## src/rtl/uart_rx_pkg.sv

```systemverilog
// ----------------------------------------------------------------------------
// uart_rx_pkg
// Shared types and defaults for the UART receive path.
//   rx_state_t           : receiver FSM state encoding
//   DEF_CLKS_PER_BIT     : default clock cycles per UART bit
//   DEF_DATA_WIDTH       : default payload bits per frame
//   even_parity_mismatch : helper comparing a received parity bit to a byte
// ----------------------------------------------------------------------------
package uart_rx_pkg;

    typedef enum logic [2:0] {
        IDLE      = 3'd0,
        START     = 3'd1,
        DATA      = 3'd2,
        PARITY    = 3'd3,
        STOP      = 3'd4,
        WAIT_IDLE = 3'd5
    } rx_state_t;

    localparam int DEF_CLKS_PER_BIT = 16;
    localparam int DEF_DATA_WIDTH   = 8;

    // Even parity: the transmitted parity bit equals the XOR of the payload.
    function automatic logic even_parity_mismatch(input logic [DEF_DATA_WIDTH-1:0] data,
                                                  input logic                      par_bit);
        return par_bit ^ (^data);
    endfunction

endpackage

```

## src/rtl/uart_rx_pusher_sync_2ff.sv

```systemverilog
// ----------------------------------------------------------------------------
// sync_2ff
// Generic two-flop synchroniser for asynchronous inputs. The reset value is a
// parameter so idle-high lines (such as a UART rx) come out of reset at their
// idle level and do not look like an edge.
// Ports:
//   clock : destination clock, rising edge
//   reset : asynchronous, active-high
//   d     : asynchronous input
//   q     : synchronised output, two clocks of latency
// ----------------------------------------------------------------------------
module sync_2ff #(
    parameter int               WIDTH     = 1,
    parameter logic [WIDTH-1:0] RESET_VAL = '0
) (
    input  logic             clock,
    input  logic             reset,
    input  logic [WIDTH-1:0] d,
    output logic [WIDTH-1:0] q
);

    logic [WIDTH-1:0] meta;

    always_ff @(posedge clock or posedge reset) begin
        if (reset) begin
            meta <= RESET_VAL;
            q    <= RESET_VAL;
        end else begin
            meta <= d;
            q    <= meta;
        end
    end

endmodule

```

## src/rtl/uart_rx_pusher.sv

```systemverilog
// ----------------------------------------------------------------------------
// uart_rx_pusher
// UART receiver (8N1, optionally 8E1) that feeds a ring buffer directly: each
// good frame yields a one-cycle push with the byte on datain. Bad frames are
// dropped and reported with a one-cycle error pulse instead.
// Ports:
//   clock        : system clock, rising edge
//   reset        : asynchronous, active-high
//   enable       : receiver enable; low holds IDLE and aborts any frame
//   rx           : asynchronous serial line, idle high
//   push         : one-cycle strobe, datain valid while high
//   datain       : received byte, LSB first on the line; held between frames
//   frame_error  : one-cycle pulse, stop bit sampled low
//   parity_error : one-cycle pulse, parity mismatch (PARITY_EN=1 only)
//   busy         : high whenever the FSM is not IDLE
//
// state     | meaning
// ----------+---------------------------------------------------------------
// IDLE      | line idle, waiting for a falling edge on rx_s
// START     | wait half a bit, confirm start bit still low (glitch filter)
// DATA      | sample one payload bit per bit time, LSB first
// PARITY    | sample even-parity bit and record a mismatch
// STOP      | sample stop bit, emit push or an error pulse
// WAIT_IDLE | stop bit was low; wait for the line to return high (break)
// ----------------------------------------------------------------------------
module uart_rx_pusher
    import uart_rx_pkg::*;
#(
    parameter int CLKS_PER_BIT = DEF_CLKS_PER_BIT,
    parameter int DATA_WIDTH   = DEF_DATA_WIDTH,
    parameter int PARITY_EN    = 0
) (
    input  logic                  clock,
    input  logic                  reset,
    input  logic                  enable,
    input  logic                  rx,
    output logic                  push,
    output logic [DATA_WIDTH-1:0] datain,
    output logic                  frame_error,
    output logic                  parity_error,
    output logic                  busy
);

    localparam int CW = $clog2(CLKS_PER_BIT);
    localparam int IW = (DATA_WIDTH > 1) ? $clog2(DATA_WIDTH) : 1;

    localparam logic [CW-1:0] HALF_TC  = CW'(CLKS_PER_BIT / 2 - 1);
    localparam logic [CW-1:0] BIT_TC   = CW'(CLKS_PER_BIT - 1);
    localparam logic [IW-1:0] IDX_LAST = IW'(DATA_WIDTH - 1);

    logic                  rx_s;
    rx_state_t             state;
    logic [CW-1:0]         cnt;
    logic [IW-1:0]         idx;
    logic [DATA_WIDTH-1:0] shreg;
    logic                  par_bad;
    // Set once rx_s has been seen high since enable went high, so a line that
    // is already low when enable rises is not mistaken for a start bit.
    logic                  armed;

    sync_2ff #(
        .WIDTH     (1),
        .RESET_VAL (1'b1)
    ) u_rx_sync (
        .clock (clock),
        .reset (reset),
        .d     (rx),
        .q     (rx_s)
    );

    always_ff @(posedge clock or posedge reset) begin
        if (reset) begin
            state        <= IDLE;
            cnt          <= '0;
            idx          <= '0;
            shreg        <= '0;
            par_bad      <= 1'b0;
            armed        <= 1'b0;
            push         <= 1'b0;
            datain       <= '0;
            frame_error  <= 1'b0;
            parity_error <= 1'b0;
            busy         <= 1'b0;
        end else begin
            push         <= 1'b0;
            frame_error  <= 1'b0;
            parity_error <= 1'b0;

            if (!enable) begin
                state   <= IDLE;
                cnt     <= '0;
                idx     <= '0;
                par_bad <= 1'b0;
                armed   <= 1'b0;
                busy    <= 1'b0;
            end else begin
                case (state)
                    IDLE: begin
                        cnt     <= '0;
                        idx     <= '0;
                        par_bad <= 1'b0;
                        if (rx_s) begin
                            armed <= 1'b1;
                        end else if (armed) begin
                            state <= START;
                            busy  <= 1'b1;
                        end
                    end

                    START: begin
                        if (cnt == HALF_TC) begin
                            cnt <= '0;
                            idx <= '0;
                            if (!rx_s) begin
                                state <= DATA;
                            end else begin
                                state <= IDLE;
                                busy  <= 1'b0;
                            end
                        end else begin
                            cnt <= cnt + 1'b1;
                        end
                    end

                    DATA: begin
                        if (cnt == BIT_TC) begin
                            cnt        <= '0;
                            shreg[idx] <= rx_s;
                            if (idx == IDX_LAST) begin
                                idx   <= '0;
                                state <= (PARITY_EN != 0) ? PARITY : STOP;
                            end else begin
                                idx <= idx + 1'b1;
                            end
                        end else begin
                            cnt <= cnt + 1'b1;
                        end
                    end

                    PARITY: begin
                        if (cnt == BIT_TC) begin
                            cnt     <= '0;
                            par_bad <= rx_s ^ (^shreg);
                            state   <= STOP;
                        end else begin
                            cnt <= cnt + 1'b1;
                        end
                    end

                    STOP: begin
                        if (cnt == BIT_TC) begin
                            cnt <= '0;
                            if (rx_s) begin
                                // Leaving here mid stop bit lets a start bit
                                // that follows with no gap be caught.
                                state <= IDLE;
                                busy  <= 1'b0;
                                if (par_bad) begin
                                    parity_error <= 1'b1;
                                end else begin
                                    push   <= 1'b1;
                                    datain <= shreg;
                                end
                            end else begin
                                frame_error <= 1'b1;
                                state       <= WAIT_IDLE;
                            end
                        end else begin
                            cnt <= cnt + 1'b1;
                        end
                    end

                    WAIT_IDLE: begin
                        cnt <= '0;
                        if (rx_s) begin
                            state <= IDLE;
                            busy  <= 1'b0;
                            armed <= 1'b1;
                        end
                    end

                    default: begin
                        state <= IDLE;
                        cnt   <= '0;
                        idx   <= '0;
                        busy  <= 1'b0;
                    end
                endcase
            end
        end
    end

endmodule
```

## config.mk

```make
export PLATFORM = asap7
export DESIGN_NAME = uart_rx_pusher
export DESIGN_NICKNAME = d
export VERILOG_FILES = /design/src/rtl/uart_rx_pkg.sv /design/src/rtl/uart_rx_pusher_sync_2ff.sv /design/src/rtl/uart_rx_pusher.sv
export SDC_FILE = /design/constraint.sdc
export NUM_CORES = 1
export LEC_CHECK = 0
export ABC_AREA = 1
export BUFFER_PORTS_ARGS = -buffer_cell BUFx4_ASAP7_75t_R
export CAP_MARGIN = 10
export CORE_MARGIN = 1
export CORE_UTILIZATION = 45
export CORNER = TC
export CTS_BUF_LIST = BUFx4_ASAP7_75t_R BUFx8_ASAP7_75t_R
export DETAILED_ROUTE_END_ITERATION = 7
export PLACE_DENSITY = 0.63
export SYNTH_ARGS = -nofsm -noshare
export SYNTH_HDL_FRONTEND = slang
export SYNTH_SLANG_ARGS = --single-unit
export TNS_END_PERCENT = 5
```

## constraint.sdc

```tcl
# times in ps, capacitances in fF
create_clock -name clock -period 380 [get_ports clock]
set_clock_uncertainty 15 [all_clocks]
set_input_delay 19 -clock clock [delete_from_list [all_inputs] [get_ports clock]]
set_output_delay 19 -clock clock [all_outputs]
set_load 1 [all_outputs]
```

==> reports/metrics.yaml, run 1 <==
run_status: "complete, no violations"
total_power_divided_by_cell_area_mw_per_mm2: 8500
place_congestion: 0.578
routedWlPerCell_um: 1.33
portion_of_total_power_attributed_to_sequential_cells: 0.354
cts_resized: 0
grt_setup_unrepaired: "no"
post-place-cells: 317
critical_path_buf_inv_count: 2
grt_max_degree: 24
net_switching_power_figure_mw: 0.134
syn-mean-instance-area_sq_um: 0.141
initial_core_util: 0.472
die_area_sq_um: 103
drv.max_cap_violation_count: 0
clock_path_buffers: 2
synth.ff_latch_count: 34
power_frac_clock: 0.238
timing.setup.critical_path_class: "register to register"
area_growth_syn_to_layout_pct: 17.9
post_dp_hpwl_um: 335
antenna-diode-count: 0
worst_r2r_endpoint: "state[1]$_DFFE_PP0P_"
netlist_instances: 213
first_global_vias: 1751
hold-path-cell-count: 4
post-cts-setup-buffer-count: 0
cp_top_family: "simple AND/OR/NAND/NOR gates"
most_frequent_standard_cell_in_the_layout_excluding_fill_and_tap_cells: "INVx1"
cts.htree.levels: 2
tritoncts: "done"
rows: 29
cp-end-kind: "register"
path_clk_slew_ps: 22
drt_iter0_drc: 25
gr-total-overflow: 0
final.setup.tns_ps: 0
timing.critical_path.mode_cell: "NAND2x2"
synthesis.area_sq_um: 30.0
fin_nets: 276
root_buffer: "BUFx4"
cellInternalPower_mw: 0.166
worst_skew_pair.late_latency_ps: 54
slew_violations: 0
clock.fmax_mhz: 3320
hold-path-endpoint: "u_rx_sync.meta$_DFF_PP1_"
cts-hold-fix-buffers: 6
total_power_mw: 0.300
synth_sequential_area_ratio: 0.430
drt_first_pass_iters: 2
combinationalPowerShare: 0.409
arrival_ps: 326
final_min_period_over_clock_period: 0.792
drive_above_1_share: 0.260
max_stage_delay_ps: 87
synthesis.yosys.warnings: 1
max-vdd-ir-drop_mv: 1.84
setup_violations: 0
min-delay-path-class: "input pin to register"
drc_errors: 0
core_region_area_sq_um: 63.4
sw_frac_of_total: 0.446
req_time_crit_path_ps: 405
routed_via_density: 5.62
boundaryPins: 16
worst_path_max_delay_cell: "DFFASRHQNx1"
fp.dieW_um: 10.2
mostFrequentLayoutCells: "INVx1 (41), DFFASRHQNx1 (34), TIEHIx1 (34)"
r2r-start: "state[2]$_DFFE_PP0P_"
critPathLaunchType: "register"
leakagePower_nw: 26.6
fin_cells: 331
postRouteAntennaNets: 0
port_buffers: 15
synth.distinct_cells: 29
hold_viol: 0
final_critical_path_required_period_ps: 301
crit_fanout: 5
tightestPinTransition_ps: 109
cts_made_buffers: 5
timing.max_slew.rel_slack: 0.660
floorplan.die.height_um: 10.2
num_vias: 1859
tritoncts_num_sinks: 34
track_usage: 0.0588
drt-total-wl_um: 439
first_pass_grt_wire_length_um: 779
crit_path_cell_trace: "NAND2x2 -> NOR2x2 -> NAND2x2 -> INVx2 -> NAND2x2 -> NAND2x2 -> INVx2 -> NAND2x1 -> OAI21x1"
beginning_of_the_worst_hold_path: "rx"
setup.reg_to_reg.worst_slack_ps: 79
worst_r2r_path_depth: 9
registers in the layout, summed over array words and instances, names as in the netlist, 3 cells and up:
name,count
cnt,4
datain,8
idx,3
shreg,8
state,3
logic make-up after synthesis:
| group | after synthesis | synth area share |
|---|---|---|
| AO/OA/AOI/OAI | 43 | 0.161 |
| buffers and inverters | 50 | 0.0954 |
| AND/OR/NAND/NOR | 78 | 0.274 |
| flip-flops | 34 | 0.430 |
| XOR/XNOR | 7 | 0.0375 |
| other | 1 | 0.00146 |
worst register-to-register path: cells and delay by family (launching register included):
kind / cells / stage delay, ps
simple gates: 6 / 138
buf+inv: 2 / 33
compound gates: 1 / 14
flops: 1 / 87
routing by layer:
metal | share of wire | GRT usage | wire (um)
M7 | 0 | 0 | 0
M5 | 0.030 | 0.0202 | 13
M6 | 0 | 0 | 0
M4 | 0.066 | 0.0189 | 29
M2 | 0.44 | 0.144 | 195
M3 | 0.46 | 0.107 | 201
metrics by stage:
stage / setup slack (ps) / util / cell area, sq um / hold WS, ps
after floorplan: 94.3 / - / 31.4 / -6.38
after global placement: 81.0 / 0.537 / 34.1 / 16.5
after detailed placement: 77.9 / 0.537 / 34.1 / 16.5
after CTS: 80.1 / 0.557 / 35.3 / 5.37
after global routing: 67.9 / 0.557 / 35.3 / 3.99
final: 79.0 / 0.557 / 35.3 / 6.95
cell usage after synthesis:
library cell  instances  area [sq um]
NAND3x2               1         0.292
NOR3x1                3         0.481
NAND2x2               9          1.31
BUFx6f                1         0.146
AO21x1                5         0.437
INVx1                41          1.79
OAI21x1              23          2.68
BUFx2                 1        0.0729
AND3x2                1         0.102
TIEHIx1               1        0.0437
OA21x2                5         0.510
AND2x4                1         0.146
OA211x2               2         0.233
XOR2x2                6         0.962
AND3x1                6         0.525
BUFx12f               2         0.525
XNOR2x2               1         0.160
DFFASRHQNx1          34          12.9
NAND2x1              27          2.36
INVx4                 1        0.0875
AO32x1                1         0.117
AOI21x1               6         0.700
NOR2x2                4         0.583
NOR2x1                9         0.787
NAND3x1               2         0.321
INVx2                 4         0.233
OR3x1                10         0.875
AOI22x1               1         0.146
AND2x2                5         0.437
power by group through the flow:
stage	combinational, mW	sequential [mW]	clock (mW)
3_5_place_dp	0.121	0.109	0
5_1_grt	0.130	0.107	0.0767
3_3_place_gp	0.122	0.108	0
4_1_cts	0.123	0.106	0.0733
6_report	0.123	0.106	0.0713
2_1_floorplan	0.116	0.103	0
area by class of cell:
class,instances,area [sq um]
Clock buffer,6,0.685
Clock inverter,2,0.146
Fill cell,360,28.1
Inverter,46,2.11
Multi-Input combinational cell,128,14.2
Sequential cell,34,12.9
Tap cell,58,1.69
Tie cell,34,1.49
Timing Repair Buffer,23,2.14
worst max-delay path by stage:
stage                    startpoint              endpoint  slack, ps  depth (start not counted)
2_1_floorplan  state[2]$_DFFE_PP0P_  state[2]$_DFFE_PP0P_         94                          9
3_3_place_gp   state[2]$_DFFE_PP0P_  state[2]$_DFFE_PP0P_         81                          9
3_5_place_dp   state[2]$_DFFE_PP0P_  state[2]$_DFFE_PP0P_         78                          9
4_1_cts        state[2]$_DFFE_PP0P_  state[2]$_DFFE_PP0P_         80                          9
5_1_grt        state[2]$_DFFE_PP0P_  state[2]$_DFFE_PP0P_         68                          9
6_report       state[2]$_DFFE_PP0P_  state[1]$_DFFE_PP0P_         79                          9
No activity file was read; power rests on OpenSTA's default activity.
==> inputs of run 2 (changes only) <==
--- a/config.mk
+++ b/config.mk
@@ -5,7 +5,7 @@
 export SDC_FILE = /design/constraint.sdc
 export NUM_CORES = 1
 export LEC_CHECK = 0
-export ABC_AREA = 1
+export ABC_AREA = 0
 export BUFFER_PORTS_ARGS = -buffer_cell BUFx4_ASAP7_75t_R
 export CAP_MARGIN = 10
 export CORE_MARGIN = 1
@@ -13,7 +13,7 @@
 export CORNER = TC
 export CTS_BUF_LIST = BUFx4_ASAP7_75t_R BUFx8_ASAP7_75t_R
 export DETAILED_ROUTE_END_ITERATION = 7
-export PLACE_DENSITY = 0.63
+export PLACE_DENSITY = 0.64
 export SYNTH_ARGS = -nofsm -noshare
 export SYNTH_HDL_FRONTEND = slang
 export SYNTH_SLANG_ARGS = --single-unit
==> constraint.sdc (replaced) <==
# times in ps, capacitances in fF
create_clock -name clock -period 310 [get_ports clock]
set_clock_uncertainty 15 [all_clocks]
set_input_delay 15.5 -clock clock [delete_from_list [all_inputs] [get_ports clock]]
set_output_delay 15.5 -clock clock [all_outputs]
set_load 1 [all_outputs]
==> reports/metrics.yaml, run 2 <==
fin_util: 0.570
cellInternalPower_mw: 0.204
largestRegisters: "datain x8, shreg x8, cnt x4"
fin_nets: 259
cts.htree.levels: 2
arrival_ps: 314
synthesis.yosys.warnings: 1
crit_fanout: 7
syn-mean-instance-area_sq_um: 0.145
routed_via_density: 5.74
boundaryPins: 16
m4_wirelength_um: 34
synth_commonest_cells: "DFFASRHQNx1 (34), INVx1 (24), NAND2x1 (16)"
synth_async_sr_flop_share: 1.00
synth_top_area_share: 0.464
track_usage: 0.0624
cp-end-kind: "register"
net_switching_power_figure_mw: 0.132
drv.max_cap_violation_count: 0
grt_max_degree: 27
drt_iter0_drc: 52
min-delay-path-class: "input pin to async pin"
timing.max_slew.rel_slack: 0.740
worst_skew_pair.late_latency_ps: 56
tritoncts_num_sinks: 34
clock_path_buffers: 2
netlist.top_cell.by_area: "DFFASRHQNx1"
hold-worst-slack_ps: 1.78
fp.dieW_um: 9.86
place_congestion: 0.557
post-place-cells: 297
port_buffers: 15
final_min_period_over_clock_period: 0.931
antenna-diode-count: 0
first_global_vias: 1675
fin_cells: 312
hold_viol: 0
sw_frac_of_total: 0.393
gr-total-overflow: 0
core_region_area_sq_um: 59.2
mostFrequentLayoutCells: "DFFASRHQNx1 (34), TIEHIx1 (34), INVx1 (24)"
synth_ff_type: "DFFASRHQNx1"
max-vdd-ir-drop_mv: 2.61
grt_setup_unrepaired: "no"
area_growth_syn_to_layout_pct: 21.4
tightestPinTransition_ps: 83.1
wl_m3_um: 220
first_pass_grt_wire_length_um: 774
floorplan.die.height_um: 9.86
root_buffer: "BUFx4"
drt_first_pass_iters: 3
run_status: "complete, no violations"
num_vias: 1791
synth_area_leaders: "DFFASRHQNx1 (46%), OA21x2 (5.5%), NAND2x1 (5.0%)"
post-synth-top-count-cell: "DFFASRHQNx1"
netlist_instances: 191
drive_above_1_share: 0.336
leakagePower_nw: 25.8
synth.ff_latch_count: 34
portion_of_total_power_attributed_to_sequential_cells: 0.353
wl_m2_um: 200
clock.fmax_mhz: 3470
final_critical_path_required_period_ps: 288
die_area_sq_um: 97.1
cts_made_buffers: 5
total_power_divided_by_cell_area_mw_per_mm2: 9950
req_time_crit_path_ps: 336
postRouteAntennaNets: 0
critPathLaunchType: "register"
slew_violations: 0
number_of_fill_cells: 337
drt-total-wl_um: 465
synthesis.area_sq_um: 27.8
final.setup.tns_ps: 0
power_frac_clock: 0.246
rows: 28
path_clk_slew_ps: 23
drc_errors: 0
routedWlPerCell_um: 1.49
combinationalPowerShare: 0.401
synth_sequential_area_ratio: 0.464
setup_violations: 0
tritoncts: "done"
initial_core_util: 0.469
synth.distinct_cells: 31
timing.setup.critical_path_class: "register to register"
post_dp_hpwl_um: 349
run 2: path summary, 6_finish.rpt:
check	startpoint	endpoint	slack, ps	cells past startpoint
max	state[0]$_DFFE_PP0P_	busy$_DFFE_PP0P_	22	6
min	reset	busy$_DFFE_PP0P_	2	4
max reg2reg	state[0]$_DFFE_PP0P_	busy$_DFFE_PP0P_	22	6
min reg2reg	u_rx_sync.meta$_DFF_PP1_	u_rx_sync.q$_DFF_PP1_	31	1
max in group asynchronous	reset	shreg[1]$_DFFE_PP0P_	190	5
min in group clock	rx	u_rx_sync.meta$_DFF_PP1_	2	4
run 2: final cells by class:
type,count,area (sq um),area share
tie,34,1.49,0.0441
multi-input combinational,119,12.6,0.373
sequential,34,12.9,0.382
clock inverter,3,0.248,0.00735
clock buffer,5,0.510,0.0151
inverter,25,1.11,0.0329
timing repair buffer,36,3.27,0.0968
tap,56,1.63,0.0484
run 2: kinds of logic after synthesis:
kind of cell              synth area share
and+or+nand+nor                      0.223
AOI/OAI and AO/OA                    0.166
buffers and inverters               0.0814
DFF                                  0.464
xor gates and xnor gates            0.0635
other                              0.00157
run 2: metal layers:
layer  GRT usage  up-vias  share of wire
M1             -      720              -
M2         0.149      990           0.43
M3         0.119       68           0.47
M4        0.0191       13          0.073
M5        0.0182        0          0.022
M6             0        0              0
M7             0        -              0
run 2: power by group through the flow:
stage          sequential, mW  clock [mW]  combinational [mW]
6_report                0.119      0.0825               0.135
5_1_grt                 0.120      0.0874               0.140
4_1_cts                 0.119      0.0840               0.133
3_5_place_dp            0.121           0               0.131
3_3_place_gp            0.121           0               0.132
2_1_floorplan           0.112           0               0.125
run 2: what timing repair did:
action	4_1_cts	5_1_grt
gates resized for setup	0	0
endpoints found under the hold margin	15	0
setup buffers	0	0
hold buffers	7	0
run 2: worst max-delay path, stage by stage (launching register included):
cell,delay [ps]
DFFASRHQNx1,90
INVx2,34
AND4x1,41
AOI221x1,23
BUFx3,31
NAND3x1,15
AO22x1,24
run 2: per-stage QoR:
stage / area, sq um / power [mW] / setup WS, ps
2_1_floorplan: 29.2 / 0.237 / 11.8
3_3_place_gp: 32.5 / 0.253 / 24.6
3_5_place_dp: 32.5 / 0.252 / 25.2
4_1_cts: 33.7 / 0.336 / 23.5
5_1_grt: 33.7 / 0.347 / 12.2
6_report: 33.7 / 0.336 / 21.5
==> inputs of run 3 (changes only) <==
--- a/config.mk
+++ b/config.mk
@@ -9,11 +9,11 @@
 export BUFFER_PORTS_ARGS = -buffer_cell BUFx4_ASAP7_75t_R
 export CAP_MARGIN = 10
 export CORE_MARGIN = 1
-export CORE_UTILIZATION = 45
+export CORE_UTILIZATION = 25
 export CORNER = TC
 export CTS_BUF_LIST = BUFx4_ASAP7_75t_R BUFx8_ASAP7_75t_R
 export DETAILED_ROUTE_END_ITERATION = 7
-export PLACE_DENSITY = 0.64
+export PLACE_DENSITY = 0.41
 export SYNTH_ARGS = -nofsm -noshare
 export SYNTH_HDL_FRONTEND = slang
 export SYNTH_SLANG_ARGS = --single-unit
==> reports/metrics.yaml, run 3 (synthesis gave the netlist of run 2 again) <==
tightestPinTransition_ps: 141
fin_nets: 265
track_usage: 0.0435
total_power_mw: 0.348
floorplan.die.height_um: 12.5
wl_m3_um: 248
combinationalPowerShare: 0.394
cellInternalPower_mw: 0.217
clock.fmax_mhz: 3410
critPathLaunchType: "register"
timing.max_slew.rel_slack: 0.560
routedWlPerCell_um: 1.57
drt_iter0_drc: 47
num_vias: 1883
portion_of_total_power_attributed_to_sequential_cells: 0.348
wl_m2_um: 242
m4_wirelength_um: 27
post_dp_hpwl_um: 394
slew_violations: 0
first_global_vias: 1723
core_region_area_sq_um: 107
worst_skew_pair.late_latency_ps: 56
drc_errors: 0
cts.htree.levels: 2
leakagePower_nw: 26.8
boundaryPins: 16
drt-total-wl_um: 529
req_time_crit_path_ps: 347
drive_above_1_share: 0.351
arrival_ps: 330
initial_core_util: 0.258
final_min_period_over_clock_period: 0.947
drt_first_pass_iters: 3
port_buffers: 15
cp-end-kind: "register"
cts_made_buffers: 5
area_growth_syn_to_layout_pct: 25.8
max-vdd-ir-drop_mv: 2.64
first_pass_grt_wire_length_um: 869
setup_violations: 0
tritoncts_num_sinks: 34
run_status: "complete, no violations"
tritoncts: "done"
postRouteAntennaNets: 0
gr-total-overflow: 0
total_power_divided_by_cell_area_mw_per_mm2: 9950
antenna-diode-count: 0
root_buffer: "BUFx4"
path_clk_slew_ps: 22
crit_fanout: 5
grt_setup_unrepaired: "no"
final.setup.tns_ps: 0
hold_viol: 0
fp.dieW_um: 12.5
min-delay-path-class: "input pin to register"
routed_via_density: 5.57
rows: 38
mostFrequentLayoutCells: "DFFASRHQNx1 (34), TIEHIx1 (34), INVx1 (24)"
final_critical_path_required_period_ps: 294
net_switching_power_figure_mw: 0.131
die_area_sq_um: 157
sw_frac_of_total: 0.376
drv.max_cap_violation_count: 0
fin_util: 0.325
clock_path_buffers: 2
largestRegisters: "datain x8, shreg x8, cnt x4"
timing.setup.critical_path_class: "register to register"
grt_max_degree: 18
place_congestion: 0.526
power_frac_clock: 0.258
-- run 3: timing repair --
action                     4_1_cts  5_1_grt
hold buffers                     8        0
setup endpoints to repair        0        0
setup buffers                    0        0
hold endpoints to repair        17        0
resized for setup                0        0
-- run 3: layout make-up --
cell class,instances,area [sq um]
fillers,556,72.5
repair buffers,42,3.83
tie cells,34,1.49
inverters,25,1.11
multi-input cells,119,12.6
well taps,76,2.22
flip-flops and latches,34,12.9
clock inverters,2,0.146
clock buffers,6,0.685
-- run 3: worst paths after layout --
path                                          to                     start  depth (start not counted)  slack, ps
max in group asynchronous       cnt[2]$_DFF_PP0_                     reset                          5        184
setup / recovery            shreg[7]$_DFFE_PP0P_          cnt[2]$_DFF_PP0_                          5         16
hold reg to reg            u_rx_sync.q$_DFF_PP1_  u_rx_sync.meta$_DFF_PP1_                          1         32
hold / removal                 armed$_DFFE_PP0P_                    enable                          4          4
setup reg to reg            shreg[7]$_DFFE_PP0P_          cnt[2]$_DFF_PP0_                          5         16
min in group asynchronous  datain[7]$_DFFE_PP0P_                     reset                          4         15
-- run 3: per-stage QoR --
| stage | hold WS (ps) | instances | setup WS (ps) | area (sq um) |
|---|---|---|---|---|
| floorplan | -9.88 | 224 | 11.8 | 29.2 |
| global placement | 13.0 | 322 | 20.4 | 33.5 |
| detailed placement | 13.1 | 322 | 20.0 | 33.5 |
| CTS | 1.24 | 338 | 17.0 | 34.9 |
| global route | 3.95 | 338 | 9.79 | 34.9 |
| finish | 3.68 | 338 | 16.3 | 34.9 |
-- run 3: critical path, cell delays in order, from the launching register on --
cell and delay, ps:
DFFASRHQNx1 81, OR4x1 57, OR4x1 50, OR2x2 35
OR3x1 30, AND2x2 20
-- run 3: power by group through the flow --
stage	Sequential [mW]	Clock [mW]	Combinational [mW]
floorplan	0.112	0	0.125
global placement	0.124	0	0.137
detailed placement	0.124	0	0.136
CTS	0.121	0.0926	0.138
global route	0.122	0.0962	0.145
finish	0.121	0.0897	0.137
-- run 3: metal layers --
metal	share of wire	track usage
M4	0.051	0.0149
M7	0	0
M3	0.47	0.0810
M5	0.019	0.0141
M6	0	0
M2	0.46	0.103
